## src/rtl/sha256_pkg.sv

```systemverilog
// Shared types, constants and padding helpers for the SHA-256 message padder.
package sha256_pkg;

    localparam int unsigned BLOCK_W = 512;
    localparam int unsigned WORD_W  = 32;
    localparam int unsigned LEN_W   = 64;
    localparam int unsigned WORDS   = BLOCK_W / WORD_W;
    localparam int unsigned WIDX_W  = 4;
    localparam int unsigned BYTES_W = 3;

    localparam logic [7:0] PAD_BYTE = 8'h80;

    typedef logic [WORD_W-1:0]             word_t;
    typedef logic [WORDS-1:0][WORD_W-1:0]  block_t;
    typedef logic [LEN_W-1:0]              len_t;
    typedef logic [WIDX_W-1:0]             widx_t;
    typedef logic [BYTES_W-1:0]            nbytes_t;

    typedef enum logic [1:0] {
        ST_FILL,
        ST_EMIT,
        ST_EXTRA,
        ST_EMIT_FINAL
    } state_e;

    // Byte counts above a full word collapse to a full word.
    function automatic nbytes_t sat_bytes(input nbytes_t nb);
        return (nb > nbytes_t'(4)) ? nbytes_t'(4) : nb;
    endfunction

    // Keep the leading nb bytes, pad byte right after them, zeros below.
    function automatic word_t mask_pad_word(input word_t d, input nbytes_t nb);
        word_t r;
        int    n;
        r = '0;
        n = int'(nb);
        for (int b = 0; b < 4; b++) begin
            if (b < n) begin
                r[31-8*b -: 8] = d[31-8*b -: 8];
            end else if (b == n) begin
                r[31-8*b -: 8] = PAD_BYTE;
            end
        end
        return r;
    endfunction

    // Merge the final word into the block: earlier words kept, pad inserted,
    // everything after the pad position cleared. A full last word pushes the
    // pad byte into the next word when one exists in this block.
    function automatic block_t pad_last(input block_t blk, input widx_t widx,
                                        input word_t d, input nbytes_t nb);
        block_t r;
        int     w;
        w = int'(widx);
        for (int i = 0; i < int'(WORDS); i++) begin
            if (i < w) begin
                r[i] = blk[i];
            end else if (i == w) begin
                r[i] = mask_pad_word(d, nb);
            end else if ((i == w + 1) && (nb == nbytes_t'(4))) begin
                r[i] = {PAD_BYTE, 24'h0};
            end else begin
                r[i] = '0;
            end
        end
        return r;
    endfunction

endpackage

```

## src/rtl/sha256_padder_if.sv

```systemverilog
// Word-in / block-out handshake bundle between message source, padder and hash core.
interface sha256_padder_if;

    logic                      in_valid;
    logic                      in_ready;
    sha256_pkg::word_t         in_data;
    logic                      in_last;
    sha256_pkg::nbytes_t       in_bytes;

    logic                      out_valid;
    logic                      out_ready;
    sha256_pkg::block_t        out_block;
    logic                      out_final;

    modport master (
        output in_valid, in_data, in_last, in_bytes, out_ready,
        input  in_ready, out_valid, out_block, out_final
    );

    modport slave (
        input  in_valid, in_data, in_last, in_bytes, out_ready,
        output in_ready, out_valid, out_block, out_final
    );

endinterface

```

## src/rtl/sha256_padder.sv

```systemverilog
// Collects 32-bit message words into 512-bit SHA-256 blocks and appends
// the 0x80 marker, zero fill and 64-bit bit length.
module sha256_padder
    import sha256_pkg::*;
(
    input  logic            clk,
    input  logic            reset,
    sha256_padder_if.slave  bus
);

    state_e  state_q,     state_d;
    widx_t   widx_q,      widx_d;
    len_t    len_q,       len_d;
    block_t  blk_q,       blk_d;
    logic    extra_q,     extra_d;
    logic    extra_pad_q, extra_pad_d;
    logic    in_ready_q,  in_ready_d;
    logic    out_valid_q, out_valid_d;
    logic    out_final_q, out_final_d;

    nbytes_t     nb_c;
    logic [6:0]  pad_pos_c;
    logic        accept_c;
    logic        out_hs_c;
    len_t        len_inc_c;

    always_comb begin
        state_d     = state_q;
        widx_d      = widx_q;
        len_d       = len_q;
        blk_d       = blk_q;
        extra_d     = extra_q;
        extra_pad_d = extra_pad_q;

        nb_c      = sat_bytes(bus.in_bytes);
        pad_pos_c = 7'({widx_q, 2'b00}) + 7'(nb_c);
        accept_c  = bus.in_valid && in_ready_q;
        out_hs_c  = out_valid_q && bus.out_ready;
        len_inc_c = bus.in_last ? LEN_W'({nb_c, 3'b000}) : LEN_W'(WORD_W);

        case (state_q)
            ST_FILL: begin
                if (accept_c) begin
                    len_d  = len_q + len_inc_c;
                    widx_d = widx_q + widx_t'(1);
                    if (!bus.in_last) begin
                        blk_d[widx_q] = bus.in_data;
                        if (widx_q == widx_t'(WORDS - 1)) begin
                            state_d = ST_EMIT;
                            extra_d = 1'b0;
                        end
                    end else begin
                        blk_d = pad_last(blk_q, widx_q, bus.in_data, nb_c);
                        if (pad_pos_c <= 7'd55) begin
                            // Length fits behind the pad in this block.
                            blk_d[WORDS-2] = len_d[LEN_W-1:WORD_W];
                            blk_d[WORDS-1] = len_d[WORD_W-1:0];
                            state_d        = ST_EMIT_FINAL;
                        end else begin
                            state_d     = ST_EMIT;
                            extra_d     = 1'b1;
                            extra_pad_d = (pad_pos_c == 7'd64);
                        end
                    end
                end
            end
            ST_EMIT: begin
                if (out_hs_c) begin
                    state_d = extra_q ? ST_EXTRA : ST_FILL;
                end
            end
            ST_EXTRA: begin
                // Trailing block: zeros, optional leading pad, then the length.
                blk_d = '0;
                if (extra_pad_q) begin
                    blk_d[0] = {PAD_BYTE, 24'h0};
                end
                blk_d[WORDS-2] = len_q[LEN_W-1:WORD_W];
                blk_d[WORDS-1] = len_q[WORD_W-1:0];
                extra_d        = 1'b0;
                extra_pad_d    = 1'b0;
                state_d        = ST_EMIT_FINAL;
            end
            ST_EMIT_FINAL: begin
                if (out_hs_c) begin
                    len_d   = '0;
                    widx_d  = '0;
                    state_d = ST_FILL;
                end
            end
            default: begin
                state_d = ST_FILL;
            end
        endcase

        in_ready_d  = (state_d == ST_FILL);
        out_valid_d = (state_d == ST_EMIT) || (state_d == ST_EMIT_FINAL);
        out_final_d = (state_d == ST_EMIT_FINAL);
    end

    always_ff @(posedge clk or negedge reset) begin
        if (!reset) begin
            state_q     <= ST_FILL;
            widx_q      <= '0;
            len_q       <= '0;
            blk_q       <= '0;
            extra_q     <= 1'b0;
            extra_pad_q <= 1'b0;
            in_ready_q  <= 1'b0;
            out_valid_q <= 1'b0;
            out_final_q <= 1'b0;
        end else begin
            state_q     <= state_d;
            widx_q      <= widx_d;
            len_q       <= len_d;
            blk_q       <= blk_d;
            extra_q     <= extra_d;
            extra_pad_q <= extra_pad_d;
            in_ready_q  <= in_ready_d;
            out_valid_q <= out_valid_d;
            out_final_q <= out_final_d;
        end
    end

    assign bus.in_ready  = in_ready_q;
    assign bus.out_valid = out_valid_q;
    assign bus.out_block = blk_q;
    assign bus.out_final = out_final_q;

endmodule

```

## src/flat_wrapper.sv

```systemverilog
// flat-port wrapper written by rule: the top's interface ports become plain ports
module sha256_padder_flat import sha256_pkg::*;
  (clk, reset, bus_in_valid, bus_in_data, bus_in_last, bus_in_bytes, bus_out_ready, bus_in_ready, bus_out_valid, bus_out_block, bus_out_final);
  sha256_padder_if bus_i ();
  input  logic clk;
  input  logic reset;
  input wire logic [$bits(bus_i.in_valid)-1:0] bus_in_valid;
  input wire logic [$bits(bus_i.in_data)-1:0] bus_in_data;
  input wire logic [$bits(bus_i.in_last)-1:0] bus_in_last;
  input wire logic [$bits(bus_i.in_bytes)-1:0] bus_in_bytes;
  input wire logic [$bits(bus_i.out_ready)-1:0] bus_out_ready;
  output wire logic [$bits(bus_i.in_ready)-1:0] bus_in_ready;
  output wire logic [$bits(bus_i.out_valid)-1:0] bus_out_valid;
  output wire logic [$bits(bus_i.out_block)-1:0] bus_out_block;
  output wire logic [$bits(bus_i.out_final)-1:0] bus_out_final;
  assign bus_i.in_valid = bus_in_valid;
  assign bus_i.in_data = bus_in_data;
  assign bus_i.in_last = bus_in_last;
  assign bus_i.in_bytes = bus_in_bytes;
  assign bus_i.out_ready = bus_out_ready;
  assign bus_in_ready = bus_i.in_ready;
  assign bus_out_valid = bus_i.out_valid;
  assign bus_out_block = bus_i.out_block;
  assign bus_out_final = bus_i.out_final;
  sha256_padder u_core (.clk(clk), .reset(reset), .bus(bus_i));
endmodule
```

## config.mk

```make
export PLATFORM = asap7
export DESIGN_NAME = sha256_padder_flat
export DESIGN_NICKNAME = d
export VERILOG_FILES = /design/src/rtl/sha256_pkg.sv /design/src/rtl/sha256_padder_if.sv /design/src/rtl/sha256_padder.sv /design/src/flat_wrapper.sv
export SDC_FILE = /design/constraint.sdc
export NUM_CORES = 1
export LEC_CHECK = 0
export ABC_AREA = 1
export BUFFER_PORTS_ARGS = -buffer_cell BUFx3_ASAP7_75t_R
export CAP_MARGIN = 10
export CORE_MARGIN = 1.2
export CORE_UTILIZATION = 52
export CORNER = BC
export DETAILED_ROUTE_END_ITERATION = 6
export GPL_TIMING_DRIVEN = 0
export PLACE_DENSITY = 0.76
export SLEW_MARGIN = 20
export SYNTH_ARGS = -nofsm -noshare
export SYNTH_HDL_FRONTEND = slang
export SYNTH_SLANG_ARGS = --single-unit
```

## constraint.sdc

```tcl
# times in ps, capacitances in fF
create_clock -name clk -period 240 [get_ports clk]
set_clock_uncertainty 5 [all_clocks]
set_input_delay 24 -clock clk [delete_from_list [all_inputs] [get_ports clk]]
set_output_delay 24 -clock clk [all_outputs]
set_load 10 [all_outputs]
```

==> impl_results.md, run 1 <==
* Violated checks: setup timing
* Cell area after technology mapping at 418.4 µm²
* Adder-cell share of the synthesized area at 0.04879%
* Avg Inst Size Synth at 0.1519 µm²
* CP endpoint kind: flip-flop
* Unrepaired setup endpoints after global routing: yes
* Main combinational cell family by area after synthesis: compound AO/OA/AOI/OAI gates
* Max Buffers Root-to-Sink at 3
* Starting density of the core at 52.66%
* Crit share post-route at 106.5%
* Post-synthesis simple-gate area fraction at 11.13%
* Max Cap Viol at 0
* DR pass1 iterations at 4
* Clk pin slew, worst setup/hold paths at 20 ps
* Final setup violation count at 395
* Maximum VDD drop at 13270 µV
* Synth warn at 1
* Reg2reg setup slack at -16 ps
* Die W at 30.77 µm
* Slew Limit Fails at 0
* Xor-xnor portion of the synthesized cell area at 1.115%
* Core area at 794.6 µm²
* Die area at 946.5 µm²
* DRT iter0 DRCs at 960
* P_leak at 297.3 nW
* CTS Root Buffer Type: BUFx8
* Worst hold start: bus_in_data[15]
* Num CTS Buffers at 30
* Final net count at 4286
* Pin count of the biggest net entering global routing at 120
* Layout cell share with drive strength beyond 1 at 34.53%
* Clock latency on the worst-skew pair at 85 ps
* Area post-placement at 502.6 µm²
* Port bufs at 552
* Worst slew pin tran at 267.9 ps
* Routability cong. at 0.6530
* Mapped Cells at 2754
* Final hold vios at 0
* CTS H-Tree Depth at 1
* Hold/Removal Path Class: in2reg
* Vias/cell at 8.031
* Outcome: finished, violations left
* Post-synthesis compound-gate area fraction at 24.34%
* Vias in the first global route at 29076
* CP Max Fanout at 7
* WL/cell at 3.265 µm
* Total global routing overflow at 0
* Yosys cell types at 45
* Chip height at 30.77 µm
* CP Cell Sequence: INVx3 > NOR2x2 > BUFx6f > INVx6 > AO21x2 > AO21x1 > NOR2x1 > AND2x4 > BUFx6f > AO22x2
* Final critical-path required period at 255.6 ps
* CTS tree: built
* Synth Register Bits at 583
* FP Rows at 104
* PD cells at 24240 nW/µm²
* Required time of the critical path at 300 ps
* Buf/Inv on CP at 4
* Worst hold endpoint: u_core.bus.out_block[15]$_DFFE_PN0P_
* Final instance area at 557.2 µm²
* Ys async rst share at 100.0%
* R2R depth at 10
* Overall routing resource usage at 17.61%
* ANT cells at 0
* Ports at 555
* Fillers at 3926
* Worst setup SP type: flip-flop
* Post-synthesis sequential area ratio at 52.82%
* CP Data Arrival Time at 315 ps
* Fmax at 3913 MHz
* Post-route DRC at 0
* Rel. slew slack at 16.29%
* Routed WL at 14790 µm
* Area growth, synth to finish at 33.18%
* Pre-CTS setup slack at -45.32 ps
* First-pass GRT wire length at 19850 µm
* Hold Crit Depth at 5
* Setup WS post-layout at -15.58 ps
* Number of routed nets with antenna violations at 0
* Crit-path max cell delay at 56 ps
* Via count at 36380
* Core Util, Final at 70.13%
* Most Frequent Cell on Critical Path: BUFx6f
* Slowest CP cell: DFFASRHQNx1
* RR Startpoint: u_core.state_q[0]$_DFF_PN0_
* Commonest register cell after synthesis: DFFASRHQNx1
* Cell family with most CP delay: compound AO/OA/AOI/OAI gates
* Hpwl dp at 10840 µm
* Clk sink count at 583
* R2R Path End: u_core.bus.out_block[51]$_DFFE_PN0P_
* Worst setup path category: reg2reg
logic make-up (layout without fill, tap and decap cells):
logic type      Yosys count  in the layout
buf+inv                 862           1794
compound gates          805            806
flops                   583            583
simple gates            473            473
xor+xnor                 29             29
fa+ha+maj                 1              1
other cells               1            583
final cells by class:
type,count,area (µm²),share of cell area (%)
Buffer,191,20.98,3.765
Clock buffer,38,10.72,1.923
Clock inverter,18,3.076,0.5521
Inverter,670,30.43,5.461
Multi-Input combinational cell,1309,159.2,28.58
Sequential cell,583,221.0,39.66
Tap cell,261,7.611,1.366
Tie cell,583,25.50,4.576
Timing Repair Buffer,876,78.57,14.10
Timing Repair inverter,1,0.08748,0.01570
cell usage in the layout, fill, tap and decap left out, types with 25 or more instances in the layout:
cell and instances:
AND2x2 46, AND3x1 50, AO21x1 47, AO22x1 284
AO22x2 79, AO32x1 154, AOI211x1 29, AOI21x1 36
AOI22x1 38, BUFx16f 31, BUFx2 193, BUFx3 749
BUFx6f 97, DFFASRHQNx1 583, INVx1 631, NAND2x1 101
NAND3x1 41, NOR2x1 106, NOR2x2 28, OAI21x1 42
OAI22x1 25, TIEHIx1 583, XOR2x2 27
through the flow:
stage / total power, W / hold WS, ps / setup TNS (ps) / cells
floorplan: 0.007963 / 2.097 / -64.47 / 3336
global placement: 0.009666 / 34.47 / -172559 / 4149
detailed placement: 0.009685 / 26.34 / -10142 / 4154
CTS: 0.01286 / 0.1205 / -237.6 / 4409
global route: 0.01373 / 0.2252 / -2218 / 4530
finish: 0.01351 / 0.9394 / -2384 / 4530
metal layers:
layer	track usage, %	wire [µm]
M2	39.29	4112
M3	35.45	7002
M4	7.332	2896
M5	4.705	760
M6	0.1057	18
M7	0.09467	1
timing repair:
| action | 4_1_cts | 5_1_grt |
|---|---|---|
| gates cloned | 7 | 26 |
| pin swaps | 24 | 77 |
| hold buffers | 128 | 2 |
| setup buffers | 65 | 92 |
| setup endpoints to repair | 555 | 476 |
| hold endpoints to repair | 714 | 3 |
worst max-delay path by stage:
stage                                                  to  slack (ps)                    startpoint  depth (start not counted)
CTS                 u_core.bus.out_block[415]$_DFFE_PN0P_          -5   u_core.state_q[0]$_DFF_PN0_                         10
global placement    u_core.bus.out_block[508]$_DFFE_PN0P_        -323                         reset                          1
global route         u_core.bus.out_block[86]$_DFFE_PN0P_         -13   u_core.state_q[0]$_DFF_PN0_                         11
detailed placement  u_core.bus.out_block[510]$_DFFE_PN0P_         -45  u_core.widx_q[2]$_DFFE_PN0P_                          9
finish               u_core.bus.out_block[51]$_DFFE_PN0P_         -16   u_core.state_q[0]$_DFF_PN0_                         10
floorplan           u_core.bus.out_block[485]$_DFFE_PN0P_          -2   u_core.state_q[0]$_DFF_PN0_                         10
synth_stat cells, types with 2 or more instances:
cell type | instances | area, µm²
INVx3 | 2 | 0.1458
BUFx2 | 171 | 12.47
AND2x2 | 52 | 4.549
OR3x1 | 2 | 0.1750
AOI22x1 | 38 | 5.540
OA21x2 | 20 | 2.041
AOI211x1 | 29 | 5.074
OAI22x1 | 25 | 3.645
AOI221x1 | 8 | 1.633
AND3x1 | 74 | 6.474
AO21x1 | 56 | 4.899
INVx1 | 658 | 28.78
XOR2x2 | 27 | 4.330
NOR2x1 | 128 | 11.20
INVx4 | 2 | 0.1750
NOR3x1 | 5 | 0.8019
NAND2x1 | 117 | 10.24
AO32x1 | 154 | 17.96
AO22x1 | 362 | 47.50
OR2x2 | 8 | 0.6998
INVx2 | 8 | 0.4666
AO221x1 | 6 | 0.8748
OR4x1 | 18 | 1.837
OA22x2 | 6 | 0.8748
BUFx3 | 17 | 1.487
NAND3x1 | 46 | 7.377
OAI21x1 | 42 | 4.899
BUFx4f | 2 | 0.2333
NOR2x2 | 6 | 0.8748
BUFx6f | 2 | 0.2916
AND4x1 | 6 | 0.6124
AOI21x1 | 36 | 4.199
OA211x2 | 22 | 2.566
DFFASRHQNx1 | 583 | 221.0
NAND2x2 | 6 | 0.8748
worst reg2reg max path, stage delays in order (launching register included):
cell         delay (ps)
DFFASRHQNx1          56
INVx3                11
NOR2x2               14
BUFx6f               18
INVx6                 9
AO21x2               23
AO21x1               20
NOR2x1               16
AND2x4               25
BUFx6f               21
AO22x2               19
power by group:
group	total, W	internal (W)	switching, W
logic	0.00735	0.00254	0.00481
clock network	0.00275	0.00135	0.00140
registers	0.00341	0.00317	0.000239
total	0.0135	0.00706	0.00645
sequential cells by signal (all words and copies together) (netlist names):
name / cells
u_core.widx_q: 4
u_core.bus.out_block: 512
u_core.extra_q: 1
u_core.bus.in_ready: 1
u_core.state_q: 2
u_core.len_q: 61
u_core.bus.out_final: 1
u_core.extra_pad_q: 1
No activity file was read; power rests on OpenSTA's default activity.
==> run 2, diff against run 1 <==
--- a/config.mk
+++ b/config.mk
@@ -5,7 +5,7 @@
 export SDC_FILE = /design/constraint.sdc
 export NUM_CORES = 1
 export LEC_CHECK = 0
-export ABC_AREA = 1
+export ABC_AREA = 0
 export BUFFER_PORTS_ARGS = -buffer_cell BUFx3_ASAP7_75t_R
 export CAP_MARGIN = 10
 export CORE_MARGIN = 1.2
@@ -13,7 +13,9 @@
 export CORNER = BC
 export DETAILED_ROUTE_END_ITERATION = 6
 export GPL_TIMING_DRIVEN = 0
+export MAX_ROUTING_LAYER = M5
 export PLACE_DENSITY = 0.76
+export SKIP_CTS_REPAIR_TIMING = 1
 export SLEW_MARGIN = 20
 export SYNTH_ARGS = -nofsm -noshare
 export SYNTH_HDL_FRONTEND = slang
==> impl_results.md, run 2 <==
* Clk pin slew, worst setup/hold paths at 16 ps (-4 ps)
* R2R depth at 8 (-2)
* Max reg flops at 512 (unchanged)
* Final setup violation count at 526 (+33%)
* Die area at 935.3 µm² (-1.2%)
* First-pass GRT wire length at 18910 µm (-4.7%)
* Die W at 30.58 µm (-0.59%)
* Total global routing overflow at 0 (unchanged)
* Max Cap Viol at 0 (unchanged)
* Clock latency on the worst-skew pair at 84 ps (about the same)
* Post-synth top area share at 53.51% (+0.68 points)
* Most frequent cells in the layout: BUFx3 (752), DFFASRHQNx1 (583), TIEHIx1 (583)
* Synth top area cells: DFFASRHQNx1 (54%), OAI22x1 (12%), INVx1 (6.2%)
* Ys async rst share at 100.0% (unchanged)
* Worst setup SP type: primary input
* DRT iter0 DRCs at 1105 (+15%)
* Cell family with most CP delay: buffers and inverters
* Ports at 555 (unchanged)
* Final critical-path required period at 305.0 ps (+49.38 ps)
* CTS Root Buffer Type: BUFx8
* Vias/cell at 7.983 (-0.60%)
* Post-route DRC at 0 (unchanged)
* Post-synthesis sequential area ratio at 53.51% (+0.68 points)
* Commonest register cell after synthesis: DFFASRHQNx1
* CP Max Fanout at 139 (+132)
* Num CTS Buffers at 30 (unchanged)
* Required time of the critical path at 336 ps (+36 ps)
* P_leak at 298.9 nW (+0.52%)
* Maximum VDD drop at 21860 µV (+65%)
* Xor-xnor portion of the synthesized cell area at 1.087% (-0.028 points)
* CTS tree: built
* Adder-cell share of the synthesized area at 0.08119% (+0.032 points)
* WL/cell at 3.240 µm (-0.76%)
* Unrepaired setup endpoints after global routing: yes
* Fmax at 3279 MHz (-16%)
* CP Cell Sequence: BUFx2 > BUFx12 > BUFx2 > BUFx8 > BUFx2 > BUFx24 > BUFx24 > BUFx24 > BUFx24
* ANT cells at 0 (unchanged)
* Hold/Removal Path Class: in2reg
* Most common library cells after synthesis: INVx1 (590), DFFASRHQNx1 (583), OAI22x1 (333), BUFx2 (180), OR3x1 (123)
* Violated checks: slew limit, setup timing
* Pin count of the biggest net entering global routing at 141 (+18%)
* Vias in the first global route at 28112 (-3.3%)
* RR Startpoint: u_core.len_q[6]$_DFFE_PN0P_
* Main combinational cell family by area after synthesis: compound AO/OA/AOI/OAI gates
* CTS H-Tree Depth at 1 (unchanged)
* Crit path launch: reset
* Most frequent cell after synthesis: INVx1
* Cell count after placement at 4077 (-1.9%)
* Area growth, synth to finish at 34.90%
* Overall routing resource usage at 21.85% (+4.2 points)
* DR pass1 iterations at 4 (unchanged)
* FP Rows at 103 (-0.96%)
* Post-synth top area cell: DFFASRHQNx1
* WHS at 2.909 ps (+1.969 ps)
* Buf/Inv on CP at 9 (+5)
* Final hold vios at 0 (unchanged)
* Post-synthesis compound-gate area fraction at 24.77% (+0.42 points)
* Hpwl dp at 10270 µm (-5.2%)
* Worst setup path end: u_core.bus.out_block[498]$_DFFE_PN0P_
* Fillers at 3898 (-0.71%)
* Chip height at 30.58 µm (-0.59%)
* PD cells at 29060 nW/µm² (+20%)
* R2R Path End: u_core.len_q[59]$_DFFE_PN0P_
* Reg2reg setup slack at -48 ps (-32 ps)
* Stages on the worst setup path at 9 (-1)
* Worst setup path category: in2async
* Via count at 35724 (-1.8%)
* Number of routed nets with antenna violations at 0 (unchanged)
* Crit share post-route at 127.1% (+21 points)
* Core area at 782.4 µm² (-1.5%)
* Yosys cell types at 45 (unchanged)
* Port bufs at 552 (unchanged)
* Starting density of the core at 52.79% (+0.14 points)
* Total power draw at 0.01619 W (+20%)
* Clk sink count at 583 (unchanged)
* Routed WL at 14500 µm (-2.0%)
* Slowest CP cell: BUFx24
* Commonest non-fill, non-tap cell in the layout: BUFx3
* Outcome: finished, violations left
* Routability cong. at 0.7498 (+15%)
* CP endpoint kind: asynchronous set/reset pin
* Setup WS post-layout at -64.96 ps (-49.38 ps)
* Layout Cells excl Fill at 4475 (-1.2%)
* Slew Limit Fails at 81 (+81)
* Mapped Cells at 2681 (-2.7%)
* Final net count at 4238 (-1.1%)
* Avg Inst Size Synth at 0.1541 µm² (+1.4%)
* Core Util, Final at 71.21% (+1.1 points)
* Worst slew pin tran at 370.4 ps (+102.6 ps)
* Rel. slew slack at -15.76% (-32 points)
* Cell area after technology mapping at 413.1 µm² (-1.3%)
* Layout cell share with drive strength beyond 1 at 35.31% (+0.78 points)
* Post-synthesis simple-gate area fraction at 10.60% (-0.53 points)
* Synth Register Bits at 583 (unchanged)
* Max Buffers Root-to-Sink at 3 (unchanged)
* Crit-path max cell delay at 55 ps (about the same)
* Synth warn at 1 (unchanged)
* Pre-CTS setup slack at -72.25 ps (-26.94 ps)
* Most Frequent Cell on Critical Path: BUFx24
* CP Data Arrival Time at 401 ps (+86 ps)
[run 2: worst register-to-register path, stage delays in order, from the launching register on]
cell         delay (ps)
DFFASRHQNx1          43
BUFx6f               17
OR3x1                26
BUFx6f               18
OR4x1                35
OR4x2                39
OR5x2                52
AND2x2               21
AO32x1               21
[run 2: worst min path at each step]
stage	end	depth (start not counted)	start	slack [ps]
2_1_floorplan	u_core.bus.in_ready$_DFF_PN0_	0	reset	2
3_3_place_gp	u_core.bus.out_block[434]$_DFFE_PN0P_	1	u_core.bus.out_block[434]$_DFFE_PN0P_	33
3_5_place_dp	u_core.bus.out_block[273]$_DFFE_PN0P_	1	reset	23
4_1_cts	u_core.bus.out_block[273]$_DFFE_PN0P_	1	reset	-65
6_report	u_core.bus.out_block[37]$_DFFE_PN0P_	6	bus_in_data[5]	3
5_1_grt	u_core.bus.out_block[95]$_DFFE_PN0P_	5	bus_in_data[31]	-1
[run 2: cells by family (layout without fill, tap and decap cells)]
logic type	after synthesis	in the layout
flip-flops	583	583
other	1	583
AO/OA/AOI/OAI	798	799
XOR/XNOR	28	28
buffers and inverters	794	1747
adder cells (fa/ha/maj)	2	2
AND/OR/NAND/NOR	475	475
[run 2: routing by layer]
layer	part of all wire (%)	vias up	wire length [µm]	track usage, %
M1	-	11498	-	-
M2	28	19599	4093	37.31
M3	49	3988	7093	34.60
M4	18	639	2658	6.611
M5	4.5	0	655	3.780
M6	0	0	0	-
M7	0	-	0	-
[run 2: final cells by class]
class / count / area [µm²] / area share (%)
tie cells: 583 / 25.50 / 4.577
multi-input cells: 1304 / 157.4 / 28.24
well taps: 258 / 7.523 / 1.350
repair buffers: 907 / 83.25 / 14.94
inverters: 590 / 26.08 / 4.681
plain buffers: 198 / 24.39 / 4.378
flip-flops and latches: 583 / 221.0 / 39.66
clock inverters: 13 / 1.385 / 0.2486
clock buffers: 39 / 10.69 / 1.918
[run 2: where the power goes]
part | internal [W] | leakage (nW) | switching (W) | total, W
registers | 0.00371 | 60.0 | 0.000574 | 0.00428
clock network | 0.00131 | 11.5 | 0.00134 | 0.00265
logic | 0.00328 | 227 | 0.00598 | 0.00926
[run 2: metrics by stage]
step	setup TNS (ps)	instance area, µm²
2_1_floorplan	-443.7	441.9
3_3_place_gp	-176945	497.7
3_5_place_dp	-10879	499.6
4_1_cts	-14765	511.7
5_1_grt	-4361	557.2
6_report	-12921	557.2
